File: config.mk
export PLATFORM = ihp-sg13g2
export DESIGN_NAME = store_buffer_flat
export DESIGN_NICKNAME = d
export VERILOG_FILES = /design/src/rtl/store_buffer_if.sv /design/src/rtl/store_buffer.sv /design/src/flat_wrapper.sv
export SDC_FILE = /design/constraint.sdc
export NUM_CORES = 1
export LEC_CHECK = 0
export ABC_CLOCK_PERIOD_IN_PS = 4280
export BUFFER_PORTS_ARGS = -buffer_cell sg13g2_buf_2
export CORE_ASPECT_RATIO = 0.6
export CORE_MARGIN = 20
export CORE_UTILIZATION = 47
export CTS_CLUSTER_DIAMETER = 30
export DETAILED_ROUTE_END_ITERATION = 16
export GPL_TIMING_DRIVEN = 1
export PLACE_DENSITY = 0.63
export SYNTH_ARGS = -nofsm -noshare
export SYNTH_HDL_FRONTEND = slang
export SYNTH_SLANG_ARGS = --single-unit
File: constraint.sdc
create_clock -name clk -period 4.28 [get_ports clk]
set_input_delay 0.214 -clock clk [delete_from_list [all_inputs] [get_ports clk]]
set_output_delay 0.214 -clock clk [all_outputs]
set_load 0.02 [all_outputs]
File: src/rtl/store_buffer_if.sv
// Pipeline-side and dmem-side signals of the posted-write store buffer.
// slave = store buffer view, master = surrounding pipeline/dmem view.
interface store_buffer_if #(
    parameter int DEPTH = 4,
    parameter int AW    = 32,
    parameter int DW    = 32
);
    localparam int CW = $clog2(DEPTH) + 1;

    logic          memwrite_i;
    logic          memread_i;
    logic [AW-1:0] addr_i;
    logic [DW-1:0] wdata_i;
    logic [DW-1:0] rdata_o;
    logic          stall_o;
    logic          dmem_we;
    logic [AW-1:0] dmem_addr;
    logic [DW-1:0] dmem_wdata;
    logic [DW-1:0] dmem_rdata;
    logic [CW-1:0] count_o;
    logic          empty_o;

    modport slave (
        input  memwrite_i, memread_i, addr_i, wdata_i, dmem_rdata,
        output rdata_o, stall_o, dmem_we, dmem_addr, dmem_wdata, count_o, empty_o
    );

    modport master (
        output memwrite_i, memread_i, addr_i, wdata_i, dmem_rdata,
        input  rdata_o, stall_o, dmem_we, dmem_addr, dmem_wdata, count_o, empty_o
    );
endinterface

File: src/rtl/store_buffer.sv
// Posted-write FIFO between MEM stage and dmem; loads forward from the youngest buffered store in 0 cycles,
// drains to dmem in non-load cycles (>=1 cycle after acceptance); stalls only a store arriving while full.
module store_buffer #(
    parameter int DEPTH = 4,
    parameter int AW    = 32,
    parameter int DW    = 32
) (
    input  logic          clk,
    input  logic          reset,
    store_buffer_if.slave sb
);
    localparam int PW = $clog2(DEPTH);
    localparam int CW = PW + 1;
    localparam int WW = AW - 2;

    typedef struct packed {
        logic [WW-1:0] wordAddr;
        logic [DW-1:0] data;
    } entry_t;

    entry_t        entries [DEPTH];
    logic [PW-1:0] headPtr;
    logic [PW-1:0] tailPtr;
    logic [CW-1:0] count;

    logic          isEmpty;
    logic          isFull;
    logic          loadEn;
    logic          pushEn;
    logic          drainEn;
    logic          fwdHit;
    logic [DW-1:0] fwdData;
    logic [PW-1:0] scanIdx;
    entry_t        headEntry;

    assign isEmpty   = (count == '0);
    assign isFull    = (count == CW'(DEPTH));
    // A simultaneous load+store is handled as a store only.
    assign loadEn    = sb.memread_i & ~sb.memwrite_i;
    assign pushEn    = sb.memwrite_i & ~isFull;
    assign drainEn   = ~isEmpty & ~loadEn;
    assign headEntry = entries[headPtr];

    // Scan oldest to youngest so the last match seen is the youngest store.
    always_comb begin
        fwdHit  = 1'b0;
        fwdData = '0;
        scanIdx = headPtr;
        for (int i = 0; i < DEPTH; i++) begin
            scanIdx = headPtr + PW'(i);
            if ((CW'(i) < count) && (entries[scanIdx].wordAddr == sb.addr_i[AW-1:2])) begin
                fwdHit  = 1'b1;
                fwdData = entries[scanIdx].data;
            end
        end
    end

    assign sb.stall_o    = sb.memwrite_i & isFull;
    assign sb.dmem_we    = drainEn;
    assign sb.dmem_addr  = drainEn ? {headEntry.wordAddr, 2'b00} : sb.addr_i;
    assign sb.dmem_wdata = headEntry.data;
    assign sb.rdata_o    = (loadEn & fwdHit) ? fwdData : sb.dmem_rdata;
    assign sb.count_o    = count;
    assign sb.empty_o    = isEmpty;

    always_ff @(posedge clk or posedge reset) begin
        if (reset) begin
            headPtr <= '0;
            tailPtr <= '0;
            count   <= '0;
        end else begin
            if (pushEn) begin
                tailPtr <= tailPtr + PW'(1);
            end
            if (drainEn) begin
                headPtr <= headPtr + PW'(1);
            end
            count <= count + CW'(pushEn) - CW'(drainEn);
        end
    end

    // Entry payload needs no reset: validity is defined by head/count alone.
    always_ff @(posedge clk) begin
        if (pushEn) begin
            entries[tailPtr] <= '{wordAddr: sb.addr_i[AW-1:2], data: sb.wdata_i};
        end
    end
endmodule

File: src/flat_wrapper.sv
// flat-port wrapper written by rule: the top's interface ports become plain ports
module store_buffer_flat 
#(
    parameter int DEPTH = 4,
    parameter int AW    = 32,
    parameter int DW    = 32
)
  (clk, reset, sb_memwrite_i, sb_memread_i, sb_addr_i, sb_wdata_i, sb_dmem_rdata, sb_rdata_o, sb_stall_o, sb_dmem_we, sb_dmem_addr, sb_dmem_wdata, sb_count_o, sb_empty_o);
  store_buffer_if #(.DEPTH(DEPTH), .AW(AW), .DW(DW)) sb_i ();
  input  logic clk;
  input  logic reset;
  input wire logic [$bits(sb_i.memwrite_i)-1:0] sb_memwrite_i;
  input wire logic [$bits(sb_i.memread_i)-1:0] sb_memread_i;
  input wire logic [$bits(sb_i.addr_i)-1:0] sb_addr_i;
  input wire logic [$bits(sb_i.wdata_i)-1:0] sb_wdata_i;
  input wire logic [$bits(sb_i.dmem_rdata)-1:0] sb_dmem_rdata;
  output wire logic [$bits(sb_i.rdata_o)-1:0] sb_rdata_o;
  output wire logic [$bits(sb_i.stall_o)-1:0] sb_stall_o;
  output wire logic [$bits(sb_i.dmem_we)-1:0] sb_dmem_we;
  output wire logic [$bits(sb_i.dmem_addr)-1:0] sb_dmem_addr;
  output wire logic [$bits(sb_i.dmem_wdata)-1:0] sb_dmem_wdata;
  output wire logic [$bits(sb_i.count_o)-1:0] sb_count_o;
  output wire logic [$bits(sb_i.empty_o)-1:0] sb_empty_o;
  assign sb_i.memwrite_i = sb_memwrite_i;
  assign sb_i.memread_i = sb_memread_i;
  assign sb_i.addr_i = sb_addr_i;
  assign sb_i.wdata_i = sb_wdata_i;
  assign sb_i.dmem_rdata = sb_dmem_rdata;
  assign sb_rdata_o = sb_i.rdata_o;
  assign sb_stall_o = sb_i.stall_o;
  assign sb_dmem_we = sb_i.dmem_we;
  assign sb_dmem_addr = sb_i.dmem_addr;
  assign sb_dmem_wdata = sb_i.dmem_wdata;
  assign sb_count_o = sb_i.count_o;
  assign sb_empty_o = sb_i.empty_o;
  store_buffer #(.DEPTH(DEPTH), .AW(AW), .DW(DW)) u_core (.clk(clk), .reset(reset), .sb(sb_i));
endmodule
File: ihp-sg13g2_excerpts/config.mk
# Some lines of ihp-sg13g2/config.mk
# The design's config.mk overrides what is set with ?=.
export DONT_USE_CELLS += \
sg13g2_lgcp_1 \
sg13g2_sighold \
sg13g2_slgcp_1 \
sg13g2_dfrbp_2
export IO_PLACER_V ?= Metal2
export IO_PLACER_H ?= Metal3
export MIN_ROUTING_LAYER    ?= Metal2
export MAX_ROUTING_LAYER    ?= Metal5
File: ihp-sg13g2_excerpts/tech.lef
# Some lines of ihp-sg13g2/lef/sg13g2_tech.lef
LAYER Metal2
  TYPE ROUTING ;
  DIRECTION VERTICAL ;
  PITCH 0.48 ;
  WIDTH 0.20 ;
END Metal2
LAYER Metal3
  TYPE ROUTING ;
  DIRECTION HORIZONTAL ;
  PITCH 0.42 ;
  WIDTH 0.20 ;
END Metal3
LAYER Metal4
  TYPE ROUTING ;
  DIRECTION VERTICAL ;
  PITCH 0.48 ;
  WIDTH 0.20 ;
END Metal4
LAYER Metal5
  TYPE ROUTING ;
  DIRECTION HORIZONTAL ;
  PITCH 0.42 ;
  WIDTH 0.20 ;
END Metal5
# Some lines of ihp-sg13g2/lef/sg13g2_stdcell.lef
SITE CoreSite
  CLASS CORE ;
  SIZE 0.48 BY 3.78 ;
END CoreSite
File: ihp-sg13g2_excerpts/setRC.tcl
# Some lines of ihp-sg13g2/setRC.tcl
# Resistance in kohm and capacitance in pF, per um of wire. Final timing uses extracted values instead.
set_layer_rc -layer Metal2 -resistance 2.53519E-03 -capacitance 1.69121E-04
set_layer_rc -layer Metal3 -resistance 1.54329E-03 -capacitance 1.82832E-04
set_layer_rc -layer Metal4 -resistance 6.31424E-04 -capacitance 1.66454E-04
set_layer_rc -layer Metal5 -resistance 6.84051E-04 -capacitance 8.57431E-05
set_wire_rc -signal -resistance 2.07259E-03 -capacitance 1.73072E-04
set_wire_rc -clock -resistance 2.48603E-03 -capacitance 1.44812E-04
File: ihp-sg13g2_excerpts/cells.lib
/* Parts of the Liberty data used for synthesis and timing (excerpt, values as in the source).
   Cells: for some kinds of gate, the type with the most total area after synthesis (run 1). Some
   cells of the worst setup path after layout (run 1) are included. Some of that path's arcs have
   their delay table, in full. The other tables are samples, cut to their first index points.
   Everything else is left out. */
/* ihp-sg13g2/lib/sg13g2_stdcell_typ_1p20V_25C.lib */
library (sg13g2_stdcell_typ_1p20V_25C) {
  delay_model : table_lookup;
  capacitive_load_unit (1,pf);
  leakage_power_unit : "1pW";
  time_unit : "1ns";
  voltage_unit : "1V";
  nom_temperature : 25;
  nom_voltage : 1.2;
  operating_conditions (sg13g2_stdcell_typ_1p20V_25C) {
    process : 1;
    temperature : 25;
    voltage : 1.2;
  }
  power_lut_template (POWER_7x7ds1) {
    variable_1 : input_transition_time;
    variable_2 : total_output_net_capacitance;
  }
  lu_table_template (TIMING_DELAY_7x7ds1) {
    variable_1 : input_net_transition;
    variable_2 : total_output_net_capacitance;
  }
  power_lut_template (passive_POWER_7x1ds1) {
    variable_1 : input_transition_time;
  }
  cell (sg13g2_buf_1) {
    area : 7.2576;
    pin (X) {
      direction : "output";
      function : "A";
      max_capacitance : 0.3;
      timing () {
        related_pin : "A";
        timing_sense : positive_unate;
        timing_type : combinational;
        cell_rise (TIMING_DELAY_7x7ds1) {
          index_1 ("0.0186, 0.0966, 0.174, 0.3294, 0.6408, 1.263, 2.5074");
          index_2 ("0.001, 0.0234, 0.039, 0.0648, 0.108, 0.18, 0.3");
          values ( \
            "0.0497009, 0.115315, 0.158891, 0.230819, 0.350969, 0.551218, 0.884669", \
            "0.0829743, 0.149228, 0.192875, 0.26469, 0.385024, 0.585176, 0.91895", \
            "0.103788, 0.170779, 0.214343, 0.286279, 0.406452, 0.606907, 0.940268", \
            "0.132908, 0.202704, 0.246186, 0.317797, 0.437829, 0.63809, 0.971759", \
            "0.172056, 0.249008, 0.292117, 0.363637, 0.483223, 0.683356, 1.01661", \
            "0.224761, 0.315172, 0.358203, 0.429152, 0.5489, 0.747993, 1.08054", \
            "0.295565, 0.406667, 0.45348, 0.525325, 0.64542, 0.845755, 1.1786" \
          );
        }
      }
    }
    pin (A) {
      direction : "input";
      capacitance : 0.00226339;
      rise_capacitance : 0.00229273;
      fall_capacitance : 0.00223405;
    }
  }
  cell (sg13g2_dfrbpq_1) {
    area : 48.9888;
    cell_leakage_power : 510.516;
    pin (Q) {
      direction : "output";
      function : "IQ";
      max_capacitance : 0.3;
    }
    pin (CLK) {
      direction : "input";
      capacitance : 0.00276968;
      rise_capacitance : 0.00296935;
      fall_capacitance : 0.00253673;
      internal_power () {
        rise_power (passive_POWER_7x1ds1) {
          index_1 ("0.0186, 0.0966, 0.174");
          values ( \
            "0.0110468, 0.0106605, 0.0106869" \
          );
        }
      }
    }
    pin (D) {
      direction : "input";
      capacitance : 0.00141962;
      rise_capacitance : 0.00140953;
      fall_capacitance : 0.00142972;
    }
    pin (RESET_B) {
      direction : "input";
      capacitance : 0.00508666;
      rise_capacitance : 0.00509659;
      fall_capacitance : 0.00507838;
    }
    ff (IQ,IQN) {
      clear : "RESET_B'";
      clocked_on : "CLK";
      next_state : "D";
    }
  }
  cell (sg13g2_mux2_1) {
    area : 18.144;
    cell_leakage_power : 246.339;
    pin (X) {
      direction : "output";
      function : "(!S*A0)+(S*A1)";
      max_capacitance : 0.3;
      internal_power () {
        related_pin : "S";
        rise_power (POWER_7x7ds1) {
          index_1 ("0.0186, 0.0966, 0.174");
          index_2 ("0.001, 0.0234");
          values ( \
            "0.00907677, 0.00945737", \
            "0.00898543, 0.00934673", \
            "0.00895423, 0.00924473" \
          );
        }
      }
    }
    pin (A0) {
      direction : "input";
      capacitance : 0.00278055;
      rise_capacitance : 0.00282301;
      fall_capacitance : 0.00273808;
    }
    pin (A1) {
      direction : "input";
      capacitance : 0.00288461;
      rise_capacitance : 0.0029269;
      fall_capacitance : 0.00284232;
    }
    pin (S) {
      direction : "input";
      capacitance : 0.00505031;
      rise_capacitance : 0.00509659;
      fall_capacitance : 0.00500403;
    }
  }
  cell (sg13g2_nand2_1) {
    area : 7.2576;
    cell_leakage_power : 81.2456;
    pin (Y) {
      direction : "output";
      function : "!(A*B)";
      max_capacitance : 0.3;
    }
    pin (A) {
      direction : "input";
      capacitance : 0.00288593;
      rise_capacitance : 0.00292764;
      fall_capacitance : 0.00284422;
    }
    pin (B) {
      direction : "input";
      capacitance : 0.00297812;
      rise_capacitance : 0.00309603;
      fall_capacitance : 0.0028602;
    }
  }
  cell (sg13g2_o21ai_1) {
    area : 9.072;
    cell_leakage_power : 126.64;
    pin (Y) {
      direction : "output";
      function : "!((A1+A2)*B1)";
      max_capacitance : 0.3;
      timing () {
        related_pin : "A2";
        timing_sense : negative_unate;
        timing_type : combinational;
        cell_rise (TIMING_DELAY_7x7ds1) {
          index_1 ("0.0186, 0.0966, 0.174, 0.3294, 0.6408, 1.263, 2.5074");
          index_2 ("0.001, 0.0234, 0.039, 0.0648, 0.108, 0.18, 0.3");
          values ( \
            "0.0584838, 0.216364, 0.323736, 0.501108, 0.797254, 1.29094, 2.11355", \
            "0.0878974, 0.251992, 0.359716, 0.537206, 0.834034, 1.32767, 2.1505", \
            "0.108542, 0.286795, 0.394957, 0.572486, 0.869307, 1.3633, 2.186", \
            "0.138326, 0.351492, 0.466028, 0.646014, 0.942668, 1.43697, 2.25916", \
            "0.182284, 0.454787, 0.590403, 0.787454, 1.09313, 1.58775, 2.4096", \
            "0.246029, 0.602823, 0.773941, 1.01491, 1.36082, 1.8818, 2.7062", \
            "0.341258, 0.812032, 1.03885, 1.34698, 1.78162, 2.39048, 3.28783" \
          );
        }
      }
    }
    pin (A1) {
      direction : "input";
      capacitance : 0.00337155;
      rise_capacitance : 0.00346418;
      fall_capacitance : 0.00327892;
    }
    pin (A2) {
      direction : "input";
      capacitance : 0.0033406;
      rise_capacitance : 0.00352754;
      fall_capacitance : 0.00315366;
    }
    pin (B1) {
      direction : "input";
      capacitance : 0.00320963;
      rise_capacitance : 0.00329962;
      fall_capacitance : 0.00311964;
    }
  }
  cell (sg13g2_or3_1) {
    area : 12.7008;
    pin (X) {
      direction : "output";
      function : "(A+B+C)";
      max_capacitance : 0.3;
      timing () {
        related_pin : "A";
        timing_sense : positive_unate;
        timing_type : combinational;
        cell_fall (TIMING_DELAY_7x7ds1) {
          index_1 ("0.0186, 0.0966, 0.174, 0.3294, 0.6408, 1.263, 2.5074");
          index_2 ("0.001, 0.0234, 0.039, 0.0648, 0.108, 0.18, 0.3");
          values ( \
            "0.132965, 0.207909, 0.245782, 0.305111, 0.401713, 0.561634, 0.828192", \
            "0.159973, 0.235072, 0.273302, 0.332383, 0.429097, 0.589222, 0.855583", \
            "0.178827, 0.255109, 0.293378, 0.352727, 0.449475, 0.60967, 0.876495", \
            "0.206622, 0.286128, 0.324857, 0.384753, 0.481679, 0.642128, 0.908467", \
            "0.24427, 0.330144, 0.37013, 0.430836, 0.528326, 0.689079, 0.955634", \
            "0.289258, 0.387902, 0.430569, 0.492616, 0.591322, 0.751431, 1.01868", \
            "0.342983, 0.462711, 0.511699, 0.57969, 0.682165, 0.843963, 1.11106" \
          );
        }
      }
    }
    pin (A) {
      direction : "input";
      capacitance : 0.00259423;
      rise_capacitance : 0.00260481;
      fall_capacitance : 0.00258366;
    }
    pin (B) {
      direction : "input";
      capacitance : 0.00252763;
      rise_capacitance : 0.00256438;
      fall_capacitance : 0.00249088;
    }
    pin (C) {
      direction : "input";
      capacitance : 0.00240308;
      rise_capacitance : 0.00249939;
      fall_capacitance : 0.00230678;
    }
  }
  cell (sg13g2_xnor2_1) {
    area : 14.5152;
    cell_leakage_power : 194.767;
    pin (Y) {
      direction : "output";
      function : "!(A^B)";
      max_capacitance : 0.3;
    }
    pin (A) {
      direction : "input";
      capacitance : 0.00562179;
      rise_capacitance : 0.00565498;
      fall_capacitance : 0.0055886;
    }
    pin (B) {
      direction : "input";
      capacitance : 0.00508831;
      rise_capacitance : 0.00510961;
      fall_capacitance : 0.00506701;
    }
  }
}
# Use of the excerpt's cells after synthesis (run 1)
# cell n area_um2
set synth_cells_by_type {}
lappend synth_cells_by_type {dfrbpq_1 255 12492.1}
lappend synth_cells_by_type {mux2_1 368 6677.0}
lappend synth_cells_by_type {o21ai_1 255 2313.4}
lappend synth_cells_by_type {xnor2_1 90 1306.4}
lappend synth_cells_by_type {nand2_1 170 1233.8}
lappend synth_cells_by_type {buf_1 139 1008.8}
lappend synth_cells_by_type {or3_1 33 419.1}
lappend synth_cells_by_type {{types not in the excerpt (31)} 667 10651.6}
lappend synth_cells_by_type {{all cells} 1977 36102.2}

# Slew, load and delay along the final worst setup path (run 1)
# Extracted parasitics: loads include the wires, and delays are computed at the effective capacitance, not at the whole load.
dict set report layout_path_start {
  kind {reg2out}
  launch_clock_arrival_ns 0.3283
}
# cell arc edges wire_delay_in_ns in_slew_ns fanout output_load_pF arc_delay_ns t_out_ns
set layout_arcs {}
lappend layout_arcs {dfrbpq_1 {CLK to Q} {rise to rise} 0.0000 0.0204 7 0.0572 0.3158 0.6441}
lappend layout_arcs {buf_8 {A to X} {rise to rise} 0.0014 0.2360 8 0.0524 0.1532 0.7988}
lappend layout_arcs {buf_1 {A to X} {rise to rise} 0.0011 0.0465 5 0.0288 0.1422 0.9421}
lappend layout_arcs {buf_2 {A to X} {rise to rise} 0.0002 0.1230 8 0.0498 0.1774 1.1196}
lappend layout_arcs {buf_1 {A to X} {rise to rise} 0.0007 0.1087 8 0.0667 0.2728 1.3931}
lappend layout_arcs {mux2_1 {S to X} {rise to fall} 0.0005 0.2750 2 0.0106 0.2412 1.6349}
lappend layout_arcs {xnor2_1 {B to Y} {fall to rise} 0.0001 0.0559 1 0.0086 0.1070 1.7419}
lappend layout_arcs {nand2_1 {A to Y} {rise to fall} 0.0001 0.1016 1 0.0143 0.1216 1.8637}
lappend layout_arcs {nor4_1 {C to Y} {fall to rise} 0.0003 0.1024 2 0.0196 0.3467 2.2107}
lappend layout_arcs {o21ai_1 {A1 to Y} {rise to fall} 0.0005 0.3759 1 0.0075 0.1591 2.3703}
lappend layout_arcs {nor4_2 {D to Y} {fall to rise} 0.0001 0.1032 7 0.0463 0.3640 2.7343}
lappend layout_arcs {nor4_2 {A to Y} {rise to fall} 0.0021 0.4318 8 0.0428 0.2434 2.9798}
lappend layout_arcs {buf_1 {A to X} {fall to fall} 0.0001 0.1808 7 0.0330 0.1858 3.1657}
lappend layout_arcs {buf_1 {A to X} {fall to fall} 0.0012 0.1092 8 0.0313 0.1630 3.3298}
lappend layout_arcs {or3_1 {A to X} {fall to fall} 0.0004 0.1029 1 0.0048 0.1741 3.5044}
lappend layout_arcs {o21ai_1 {A2 to Y} {fall to rise} 0.0000 0.0386 1 0.0066 0.1055 3.6099}
lappend layout_arcs {buf_2 {A to X} {rise to rise} 0.0001 0.1019 1 0.0284 0.1374 3.7474}
dict set report layout_path_end {
  t_arrival_ns 3.7482
  required_time_ns 4.0660
  path_slack_ns 0.3178
}

==> flow_summary.toml, run 1 <==
[sta]
worst_hold_margin_ns = 0.105
final.setup.tns_ns = 0
number_of_max_fanout_violations_in_the_final_report = 1
max_clock_freq_mhz = 252
worst-slew-pin-transition_ns = 0.840
rsz0062_at_grt = "no"
clock_skew_ns = 0.0210
final_max_slew_viol_count = 0
finalWorstPathRequiredPeriod_ns = 3.96
relSlewSlack_pct = 66.5
finalCritPeriodShare_pct = 92.6
hold_violations = 0
timing.final.setup_violations = 0

[placed_design]
port-buffer-count = 201
hpwl_um = 72700
final_replace_weighted_congestion = 0.556

[critical_path]
r2r-start = "u_core.sb.count_o[1]$_DFF_PP0_"
worstSetupEndpointType = "output port"
critPathRequiredTime_ns = 4.07
path_max_fanout = 8
regToRegSetupSlack_ns = 1.92
crit_arrival_ns = 3.75
worstSetupPathType = "reg -> out"
category_of_the_worst_setup_path_launch_point = "flip-flop"
startpoint = "u_core.headPtr[0]$_DFFE_PP0P_"

[global_routing]
overflow = 0
grt_pass1_wl_um = 134000
grt_start_max_net_pins = 17
grt_use_total_pct = 11.4
first_global_vias = 17671
antenna_found_initial = 0

[routing]
vias = 16698
drt_first_pass_iters = 4
first_iter_violations = 1100
vias_per_cell = 6.52
routedWlPerCell_um = 35.2
routed_wire_length_um = 90200
drtAntennaViolNets = 0
drt_drc_violations_left = 0

[synthesis]
muxShareOfSynthArea_pct = 30.5
post_synth_instance_area_um2 = 36100
synth_top_area_share_pct = 34.6
ys_warn_count = 1
seq_area_frac_synth_pct = 34.6
ys_types = 38
synthesis.area_per_instance_um2 = 18.3
synth_area_leaders = "sg13g2_dfrbpq_1 (35%), sg13g2_mux2_1 (18%), sg13g2_mux4_1 (12%), sg13g2_o21ai_1 (6.4%), sg13g2_xnor2_1 (3.6%)"
synth_cells = 1977
synth-compound-area-share_pct = 10.0
synth_most_common_cell = "sg13g2_mux2_1"
number_of_synthesized_register_bits = 255
synth_commonest_cells = "sg13g2_mux2_1 (368), sg13g2_dfrbpq_1 (255), sg13g2_o21ai_1 (255), sg13g2_nand2_1 (170), sg13g2_buf_1 (139)"
synth_xor_xnor_area_share_pct = 3.86
synthFlopType = "sg13g2_dfrbpq_1"
fraction_of_the_mapped_netlist_area_in_simple_logic_gates_pct = 12.2
yosys.area.top_type = "sg13g2_dfrbpq_1"
dominant_combinational_cell_family_by_area_after_synthesis = "multiplexers"

[clock_tree]
cts_buffers = 88
cts_tree = "done"
cts_htree_levels = 4
post-cts-setup-buffers = 0
cts.repair.resized = 0
cts.sinks = 255
cts_root_buf = "sg13g2_buf_16"
insertion_delay_to_the_later_sink_of_the_worst_skew_pair_ns = 0.33
cts-hold-fix-buffers = 0
clock_transition_at_path_regs_ns = 0.02
clock_path_buffers = 3

[power_and_ir_drop]
ir_worst_vdd_mv = 11.2
combinationalPowerShare_pct = 42.2
static-leakage-power_uw = 2.33
power_density_nw_per_um2 = 419
power_report.internal_total_uw = 12400
switching_power_uw = 5860
sequentialPowerShare_pct = 31.1
swShare_pct = 32.1
p_clk_share_pct = 26.7

[die]
die-area_um2 = 101000
row_count = 56
die-width_um = 398
core_area_um2 = 75700
chipHeight_um = 255
initial_utilization_pct = 47.7
num_tap_cells = 0
io_pins = 202

[hold_path]
min-delay-path-class = "in -> reg"
hold_path.startpoint = "sb_wdata_i[21]"

[finish]
multi_input_area_um2 = 20500
design.final.nets = 2608
n_antenna_cell = 0
syn_to_final_growth_pct = 20.8
post_route_cells_drive_above_1_share_pct = 13.8
num-fill-cells = 3962
layout.area.seq_um2 = 12500

[status]
outcome = "finished with violations"
violations = "max-fanout violations"

[job]
maxCapViolCount = 0
-- logic make-up after synthesis --
family                 count (synthesis)
AO/OA/AOI/OAI                        370
XOR/XNOR                              96
multiplexers                         485
flip-flops                           255
buffers and inverters                284
AND/OR/NAND/NOR                      486
other                                  1
-- power groups by stage --
stage | combinational [µW] | clock, µW | sequential [µW]
floorplan | 6210 | 0 | 5250
global placement | 7530 | 0 | 5610
detailed placement | 7600 | 0 | 5690
CTS | 7660 | 4900 | 5670
global route | 8210 | 5020 | 5810
finish | 7700 | 4880 | 5690
-- worst max-delay path, stage by stage (launching register included) --
cell and delay [ns]:
sg13g2_dfrbpq_1 0.32, sg13g2_buf_8 0.15, sg13g2_buf_1 0.14, sg13g2_buf_2 0.18
sg13g2_buf_1 0.27, sg13g2_mux2_1 0.24, sg13g2_xnor2_1 0.11, sg13g2_nand2_1 0.12
sg13g2_nor4_1 0.35, sg13g2_o21ai_1 0.16, sg13g2_nor4_2 0.36, sg13g2_nor4_2 0.24
sg13g2_buf_1 0.19, sg13g2_buf_1 0.16, sg13g2_or3_1 0.17, sg13g2_o21ai_1 0.11
sg13g2_buf_2 0.14
-- routing by layer --
metal / GRT usage [%] / wire length, µm / vias to the layer above
Metal1: - / - / 8342
Metal2: 25.1 / 42800 / 7836
Metal3: 19.8 / 43100 / 481
Metal4: 0.439 / 2930 / 39
Metal5: 0.553 / 1350 / -
-- cells in the final DEF (no fill, tap or decap), types with 20 or more instances in the layout --
cell type and n:
sg13g2_a21oi_1 51, sg13g2_xnor2_1 90, sg13g2_tiehi 248, sg13g2_nor2_1 68
sg13g2_dfrbpq_1 255, sg13g2_nor2b_1 46, sg13g2_mux2_1 368, sg13g2_a22oi_1 20
sg13g2_mux4_1 111, sg13g2_or3_1 33, sg13g2_a221oi_1 41, sg13g2_inv_2 21
sg13g2_buf_16 101, sg13g2_nand4_1 47, sg13g2_nand3b_1 33, sg13g2_nand2_1 170
sg13g2_buf_2 205, sg13g2_o21ai_1 255, sg13g2_buf_1 241, sg13g2_inv_1 39
-- stage by stage --
stage                     area, µm²  util (%)  setup WS [ns]  cells  power, µW
after floorplan               37900         -           2.14   2224      11500
after global placement        38600      50.9          0.932   2418      13100
after detailed placement      38600      50.9          0.734   2418      13300
after CTS                     43600      57.6          0.367   2561      18200
after global routing          43600      57.6         0.0104   2561      19000
final                         43600      57.6          0.318   2561      18300
-- layout make-up --
class,instances,area share (%)
clock buffer,112,11.1
clock inverter,31,0.495
inverter,31,0.391
multi-input combinational,1437,46.9
sequential,255,28.6
tie,248,4.13
timing repair buffer,447,8.33
-- state kept, by name, summed over array words and instances (netlist names) --
name	count
u_core.tailPtr	2
u_core.sb.count_o	3
u_core.entries	248
u_core.headPtr	2
-- final timing paths --
| path | endpoint | cells after the start |
|---|---|---|
| max in group asynchronous | u_core.headPtr[1]$_DFFE_PP0P_ | 2 |
| min in group asynchronous | u_core.sb.count_o[2]$_DFF_PP0_ | 2 |
| setup / recovery | sb_rdata_o[4] | 16 |
| setup reg to reg | u_core.entries[0][3]$_DFFE_PP_ | 8 |
| hold reg to reg | u_core.entries[3][47]$_DFFE_PP_ | 2 |
| hold / removal | u_core.entries[1][21]$_DFFE_PP_ | 2 |
(Power assumes the default switching activity.)
==> run 2: changes to the inputs <==
- ABC_CLOCK_PERIOD_IN_PS: 4280 -> not set
- CORE_UTILIZATION: 47 -> 45
- CTS_BUF_LIST: not set -> sg13g2_buf_16
- PLACE_DENSITY: 0.63 -> 0.61
==> run 2 against run 1 <==
- the flow still finishes with violations (max-fanout violations)
- non-clock buffer count rose by 2
- largest power group unchanged
- critical endpoint is now sb_rdata_o[27]
- wire length rose by 0.79%
- register-to-register slack improved by 0.10 ns
- global-route usage fell by 0.30 points
==> flow_summary.toml, run 2 (synthesis results as in run 1) <==
[status]
outcome = "finished with violations"
violations = "max-fanout violations"

[sta]
final_max_slew_viol_count = 0
max_clock_freq_mhz = 250
timing.final.setup_violations = 0
worst-slew-pin-transition_ns = 0.693
hold_violations = 0
number_of_max_fanout_violations_in_the_final_report = 1
relSlewSlack_pct = 72.4
finalWorstPathRequiredPeriod_ns = 4.01
finalCritPeriodShare_pct = 93.6
clock_skew_ns = 0.0106
rsz0062_at_grt = "no"
final.setup.tns_ns = 0

[finish]
n_antenna_cell = 0
num-fill-cells = 4200
largest_reg_flops = 248
post_layout_nonfiller_instances = 2561
regMostFlops = "u_core.entries"
layout.area.seq_um2 = 12500
syn_to_final_growth_pct = 19.9
post_route_cells_drive_above_1_share_pct = 13.4
final_cell_mix = "sg13g2_mux2_1 (368), sg13g2_o21ai_1 (255), sg13g2_dfrbpq_1 (255)"
multi_input_area_um2 = 20500
design.final.nets = 2613
final_common_cell = "sg13g2_mux2_1"

[critical_path]
category_of_the_worst_setup_path_launch_point = "flip-flop"
critPathRequiredTime_ns = 4.07
max_stage_delay_ns = 0.38
worstSetupPathType = "reg -> out"
library_cell_contributing_the_largest_single_delay_on_the_critical_path = "sg13g2_nor4_2"
worstSetupEndpointType = "output port"
cpLargestDelayFamily = "buffers and inverters"
worst_path_bufs_invs = 6
crit_arrival_ns = 3.79
path_max_fanout = 8
timing.critical_path.cells = "buf_1 -> buf_1 -> buf_1 -> mux2_1 -> xnor2_1 -> nand4_1 -> nor3_1 -> o21ai_1 -> nor4_2 -> nor4_2 -> buf_1 -> buf_1 -> or3_1 -> o21ai_1 -> buf_2"
critPathMostFrequentCell = "sg13g2_buf_1"

[power_and_ir_drop]
sequentialPowerShare_pct = 31.6
combinationalPowerShare_pct = 43.1
power.total_uw = 18000
power_report.internal_total_uw = 12100
swShare_pct = 32.6
p_clk_share_pct = 25.3
ir_worst_vdd_mv = 9.56
static-leakage-power_uw = 2.53
power_density_nw_per_um2 = 415
switching_power_uw = 5850

[placed_design]
dp.cells = 2420
final_replace_weighted_congestion = 0.548
port-buffer-count = 201
hpwl_um = 73400

[job]
maxCapViolCount = 0

[routing]
vias_per_cell = 6.49
drt_first_pass_iters = 4
detailroute.wirelength.metal4_um = 2340
detailroute.wirelength.metal3_um = 44100
metal2_length_um = 43400
routedWlPerCell_um = 35.5
drtAntennaViolNets = 0
routed_wire_length_um = 90900
topRoutingLayerUsed = "Metal5"
drt_drc_violations_left = 0
first_iter_violations = 960
vias = 16620

[global_routing]
grt_start_max_net_pins = 17
grt_pass1_wl_um = 136000
antenna_found_initial = 0
grt_use_total_pct = 11.1
overflow = 0
first_global_vias = 17641

[clock_tree]
cts-hold-fix-buffers = 0
post-cts-setup-buffers = 0
cts_tree = "done"
cts_root_buf = "sg13g2_buf_16"
cts_buffers = 91
clock_path_buffers = 3
insertion_delay_to_the_later_sink_of_the_worst_skew_pair_ns = 0.32
cts.repair.resized = 0
cts.sinks = 255
clock_transition_at_path_regs_ns = 0.02
cts_htree_levels = 4

[die]
initial_utilization_pct = 45.9
die-width_um = 406
io_pins = 202
chipHeight_um = 259
core_area_um2 = 78700
die-area_um2 = 105000
row_count = 57
num_tap_cells = 0

[hold_path]
min-delay-path-class = "in -> reg"
run 2: cell count changes in the layout (fill, tap and decap cells not counted):
cell / change
sg13g2_inv_1: +7
sg13g2_inv_4: +8
sg13g2_buf_16: -4
sg13g2_buf_1: +3
sg13g2_buf_8: -12
sg13g2_inv_2: -2
run 2: layer usage:
layer / vias to the layer above / track usage [%]
Metal5: - / 0.407
Metal4: 37 / 0.151
Metal3: 440 / 19.8
Metal2: 7776 / 24.3
Metal1: 8367 / -
run 2: path summary, 6_finish.rpt:
kind | cells past startpoint | to | slack [ns] | start
setup / recovery | 15 | sb_rdata_o[27] | 0.27 | u_core.headPtr[0]$_DFFE_PP0P_
max in group asynchronous | 2 | u_core.tailPtr[1]$_DFFE_PP0P_ | 3.95 | reset
setup reg to reg | 8 | u_core.entries[0][19]$_DFFE_PP_ | 2.02 | u_core.sb.count_o[1]$_DFF_PP0_
min in group asynchronous | 2 | u_core.headPtr[1]$_DFFE_PP0P_ | 0.30 | reset
hold reg to reg | 2 | u_core.entries[2][47]$_DFFE_PP_ | 0.30 | u_core.entries[2][47]$_DFFE_PP_
hold / removal | 2 | u_core.entries[0][25]$_DFFE_PP_ | 0.11 | sb_wdata_i[25]
run 2: layout make-up:
type                       count  area share (%)
clock inverter                44           0.755
timing repair buffer         449            8.39
clock buffer                  97            10.2
inverter                      31           0.394
sequential                   255            28.9
multi-input combinational   1437            47.3
tie                          248            4.16
run 2: worst register-to-register path, delay by kind of cell (launching register included):
family | cells | stage delay (ns)
and+or+nand+nor | 4 | 0.84
muxes | 1 | 0.24
DFF | 1 | 0.21
buffers and inverters | 3 | 0.87
run 2: metrics by stage:
stage | hold WS, ns | setup slack, ns | utilization (%) | cell area (µm²)
6_report | 0.109 | 0.273 | 55.0 | 43300
3_5_place_dp | 0.294 | 0.699 | 49.0 | 38600
2_1_floorplan | 0.272 | 2.14 | - | 37900
4_1_cts | 0.0257 | 0.319 | 55.0 | 43300
5_1_grt | 0.0405 | 0.0369 | 55.0 | 43300
3_3_place_gp | 0.289 | 0.862 | 49.0 | 38600
run 2: power by group through the flow:
stage	logic (µW)	clock network, µW	registers, µW
6_report	7730	4540	5680
5_1_grt	8230	4700	5810
4_1_cts	7670	4560	5670
3_5_place_dp	7600	0	5680
3_3_place_gp	7520	0	5610
2_1_floorplan	6210	0	5250
==> run 3: changes to the inputs <==
- CELL_PAD_IN_SITES_DETAIL_PLACEMENT: not set -> 0
- CELL_PAD_IN_SITES_GLOBAL_PLACEMENT: not set -> 1
- PLACE_DENSITY: 0.61 -> 0.72
==> run 3 against run 2 <==
- the run still ends with max-fanout violations unresolved
- combinational power down 0.6%
- critical endpoint is now sb_rdata_o[2]
- global-route usage about the same
- largest cell class unchanged
- worst setup slack better by 0.098 ns
- sequential power about the same
- critical path depth unchanged
- wire length up 1.2%
- clock power up 1%
- cell area up 0.31%
- fmax up 2.5%
- clock skew down 0.0025 ns
==> flow_summary.toml, run 3 (synthesis results as in run 1) <==
[status]
outcome = "finished with violations"
violations = "max-fanout violations"

[critical_path]
path_max_fanout = 8
startpoint = "u_core.headPtr[0]$_DFFE_PP0P_"
reg2reg_depth = 8
r2r-start = "u_core.sb.count_o[1]$_DFF_PP0_"
timing.critical_path.cells = "buf_2 -> buf_2 -> buf_1 -> mux2_1 -> xnor2_1 -> nor4_2 -> nand4_1 -> a221oi_1 -> and2_2 -> or2_2 -> buf_1 -> buf_1 -> a221oi_1 -> o21ai_1 -> buf_2"
worst_path_bufs_invs = 6
critPathRequiredTime_ns = 4.07
max_stage_delay_ns = 0.49
worstSetupPathType = "reg -> out"
category_of_the_worst_setup_path_launch_point = "flip-flop"
cpLargestDelayFamily = "buffers and inverters"
worstSetupEndpointType = "output port"
regToRegSetupSlack_ns = 2.03
worst_r2r_end = "u_core.entries[0][3]$_DFFE_PP_"
library_cell_contributing_the_largest_single_delay_on_the_critical_path = "sg13g2_a221oi_1"
crit_arrival_ns = 3.70

[finish]
regMostFlops = "u_core.entries"
design.final.nets = 2611
final_common_cell = "sg13g2_mux2_1"
largest_reg_flops = 248
layout.area.seq_um2 = 12500
n_antenna_cell = 0
syn_to_final_growth_pct = 20.2
stdcell_area_um2 = 43400
final_cell_mix = "sg13g2_mux2_1 (368), sg13g2_o21ai_1 (255), sg13g2_dfrbpq_1 (255)"
multi_input_area_um2 = 20500
num-fill-cells = 4256
post_route_cells_drive_above_1_share_pct = 13.7

[power_and_ir_drop]
static-leakage-power_uw = 2.52
ir_worst_vdd_mv = 10.1
power_density_nw_per_um2 = 414

[clock_tree]
insertion_delay_to_the_later_sink_of_the_worst_skew_pair_ns = 0.32
cts_tree = "done"
cts_root_buf = "sg13g2_buf_16"
clock_transition_at_path_regs_ns = 0.02
cts.sinks = 255
cts-hold-fix-buffers = 0
post-cts-setup-buffers = 0
cts_htree_levels = 4
cts.repair.resized = 0
cts_buffers = 87
clock_path_buffers = 3

[job]
maxCapViolCount = 0

[die]
core_area_um2 = 78700
io_pins = 202
num_tap_cells = 0
die-width_um = 406
die-area_um2 = 105000
chipHeight_um = 259
initial_utilization_pct = 45.9
row_count = 57

[routing]
routed_wire_length_um = 92000
routedWlPerCell_um = 35.8
vias_per_cell = 6.52
drt_first_pass_iters = 5
first_iter_violations = 915
vias = 16768
drt_drc_violations_left = 0
drtAntennaViolNets = 0

[global_routing]
overflow = 0
grt_use_total_pct = 11.1
grt_pass1_wl_um = 136000
grt_start_max_net_pins = 17
first_global_vias = 17744
antenna_found_initial = 0

[placed_design]
hpwl_um = 74200
final_replace_weighted_congestion = 0.548
placed_area_um2 = 38600
port-buffer-count = 201

[sta]
relSlewSlack_pct = 72.4
number_of_max_fanout_violations_in_the_final_report = 1
clock_skew_ns = 0.00807
finalCritPeriodShare_pct = 91.4
rsz0062_at_grt = "no"
finalWorstPathRequiredPeriod_ns = 3.91
max_clock_freq_mhz = 256
final.setup.tns_ns = 0
timing.final.setup_violations = 0
final_max_slew_viol_count = 0
worst-slew-pin-transition_ns = 0.693
hold_violations = 0

[hold_path]
min_delay_worst_endpoint = "u_core.entries[2][24]$_DFFE_PP_"
min-delay-path-class = "in -> reg"
min_delay_path_depth = 2
hold_path.startpoint = "sb_wdata_i[24]"
==> run 3: changes by cell type in the layout (fill, tap and decap cells not counted) <==
| cell | previous run | this run |
|---|---|---|
| sg13g2_buf_1 | 244 | 236 |
| sg13g2_buf_16 | 97 | 98 |
| sg13g2_buf_2 | 205 | 213 |
| sg13g2_buf_4 | 0 | 2 |
| sg13g2_inv_1 | 46 | 54 |
| sg13g2_inv_2 | 19 | 13 |
| sg13g2_inv_4 | 10 | 14 |
==> run 3: routing by layer <==
metal	up-vias	global-route usage (%)	share of wire (%)	wire length, µm
Metal1	8375	-	-	-
Metal5	-	0.0449	0.22	200
Metal4	16	0.127	2.5	2300
Metal2	7976	23.8	46	42700
Metal3	401	20.7	51	46800
==> run 3: worst max-delay path by stage <==
| stage | endpoint | cells past startpoint |
|---|---|---|
| 3_5_place_dp | sb_rdata_o[3] | 14 |
| 2_1_floorplan | sb_rdata_o[10] | 14 |
| 6_report | sb_rdata_o[2] | 15 |
| 5_1_grt | sb_rdata_o[9] | 14 |
| 3_3_place_gp | sb_rdata_o[3] | 14 |
| 4_1_cts | sb_rdata_o[4] | 14 |
==> run 3: metrics by stage <==
step,power [µW],worst slack [ns],instances,utilization [%],hold slack [ns]
6_report,18000,0.370,2570,55.2,0.106
3_3_place_gp,13100,0.774,2422,49.0,0.291
5_1_grt,18800,0.0794,2570,55.2,0.0563
2_1_floorplan,11500,2.14,2224,-,0.272
4_1_cts,17900,0.284,2570,55.2,0.0319
3_5_place_dp,13300,0.681,2422,49.0,0.299
==> run 3: area by class of cell <==
class,instances,share of cell area (%)
Timing Repair Buffer,451,8.46
Sequential cell,255,28.8
Clock buffer,98,10.2
Tie cell,248,4.15
Multi-Input combinational cell,1437,47.1
Inverter,31,0.393
Clock inverter,50,0.853
==> run 3: power by group <==
| part | total, µW | internal [µW] | switching (µW) |
|---|---|---|---|
| logic | 7680 | 3940 | 3740 |
| registers | 5710 | 4840 | 862 |
| clock network | 4600 | 3370 | 1230 |
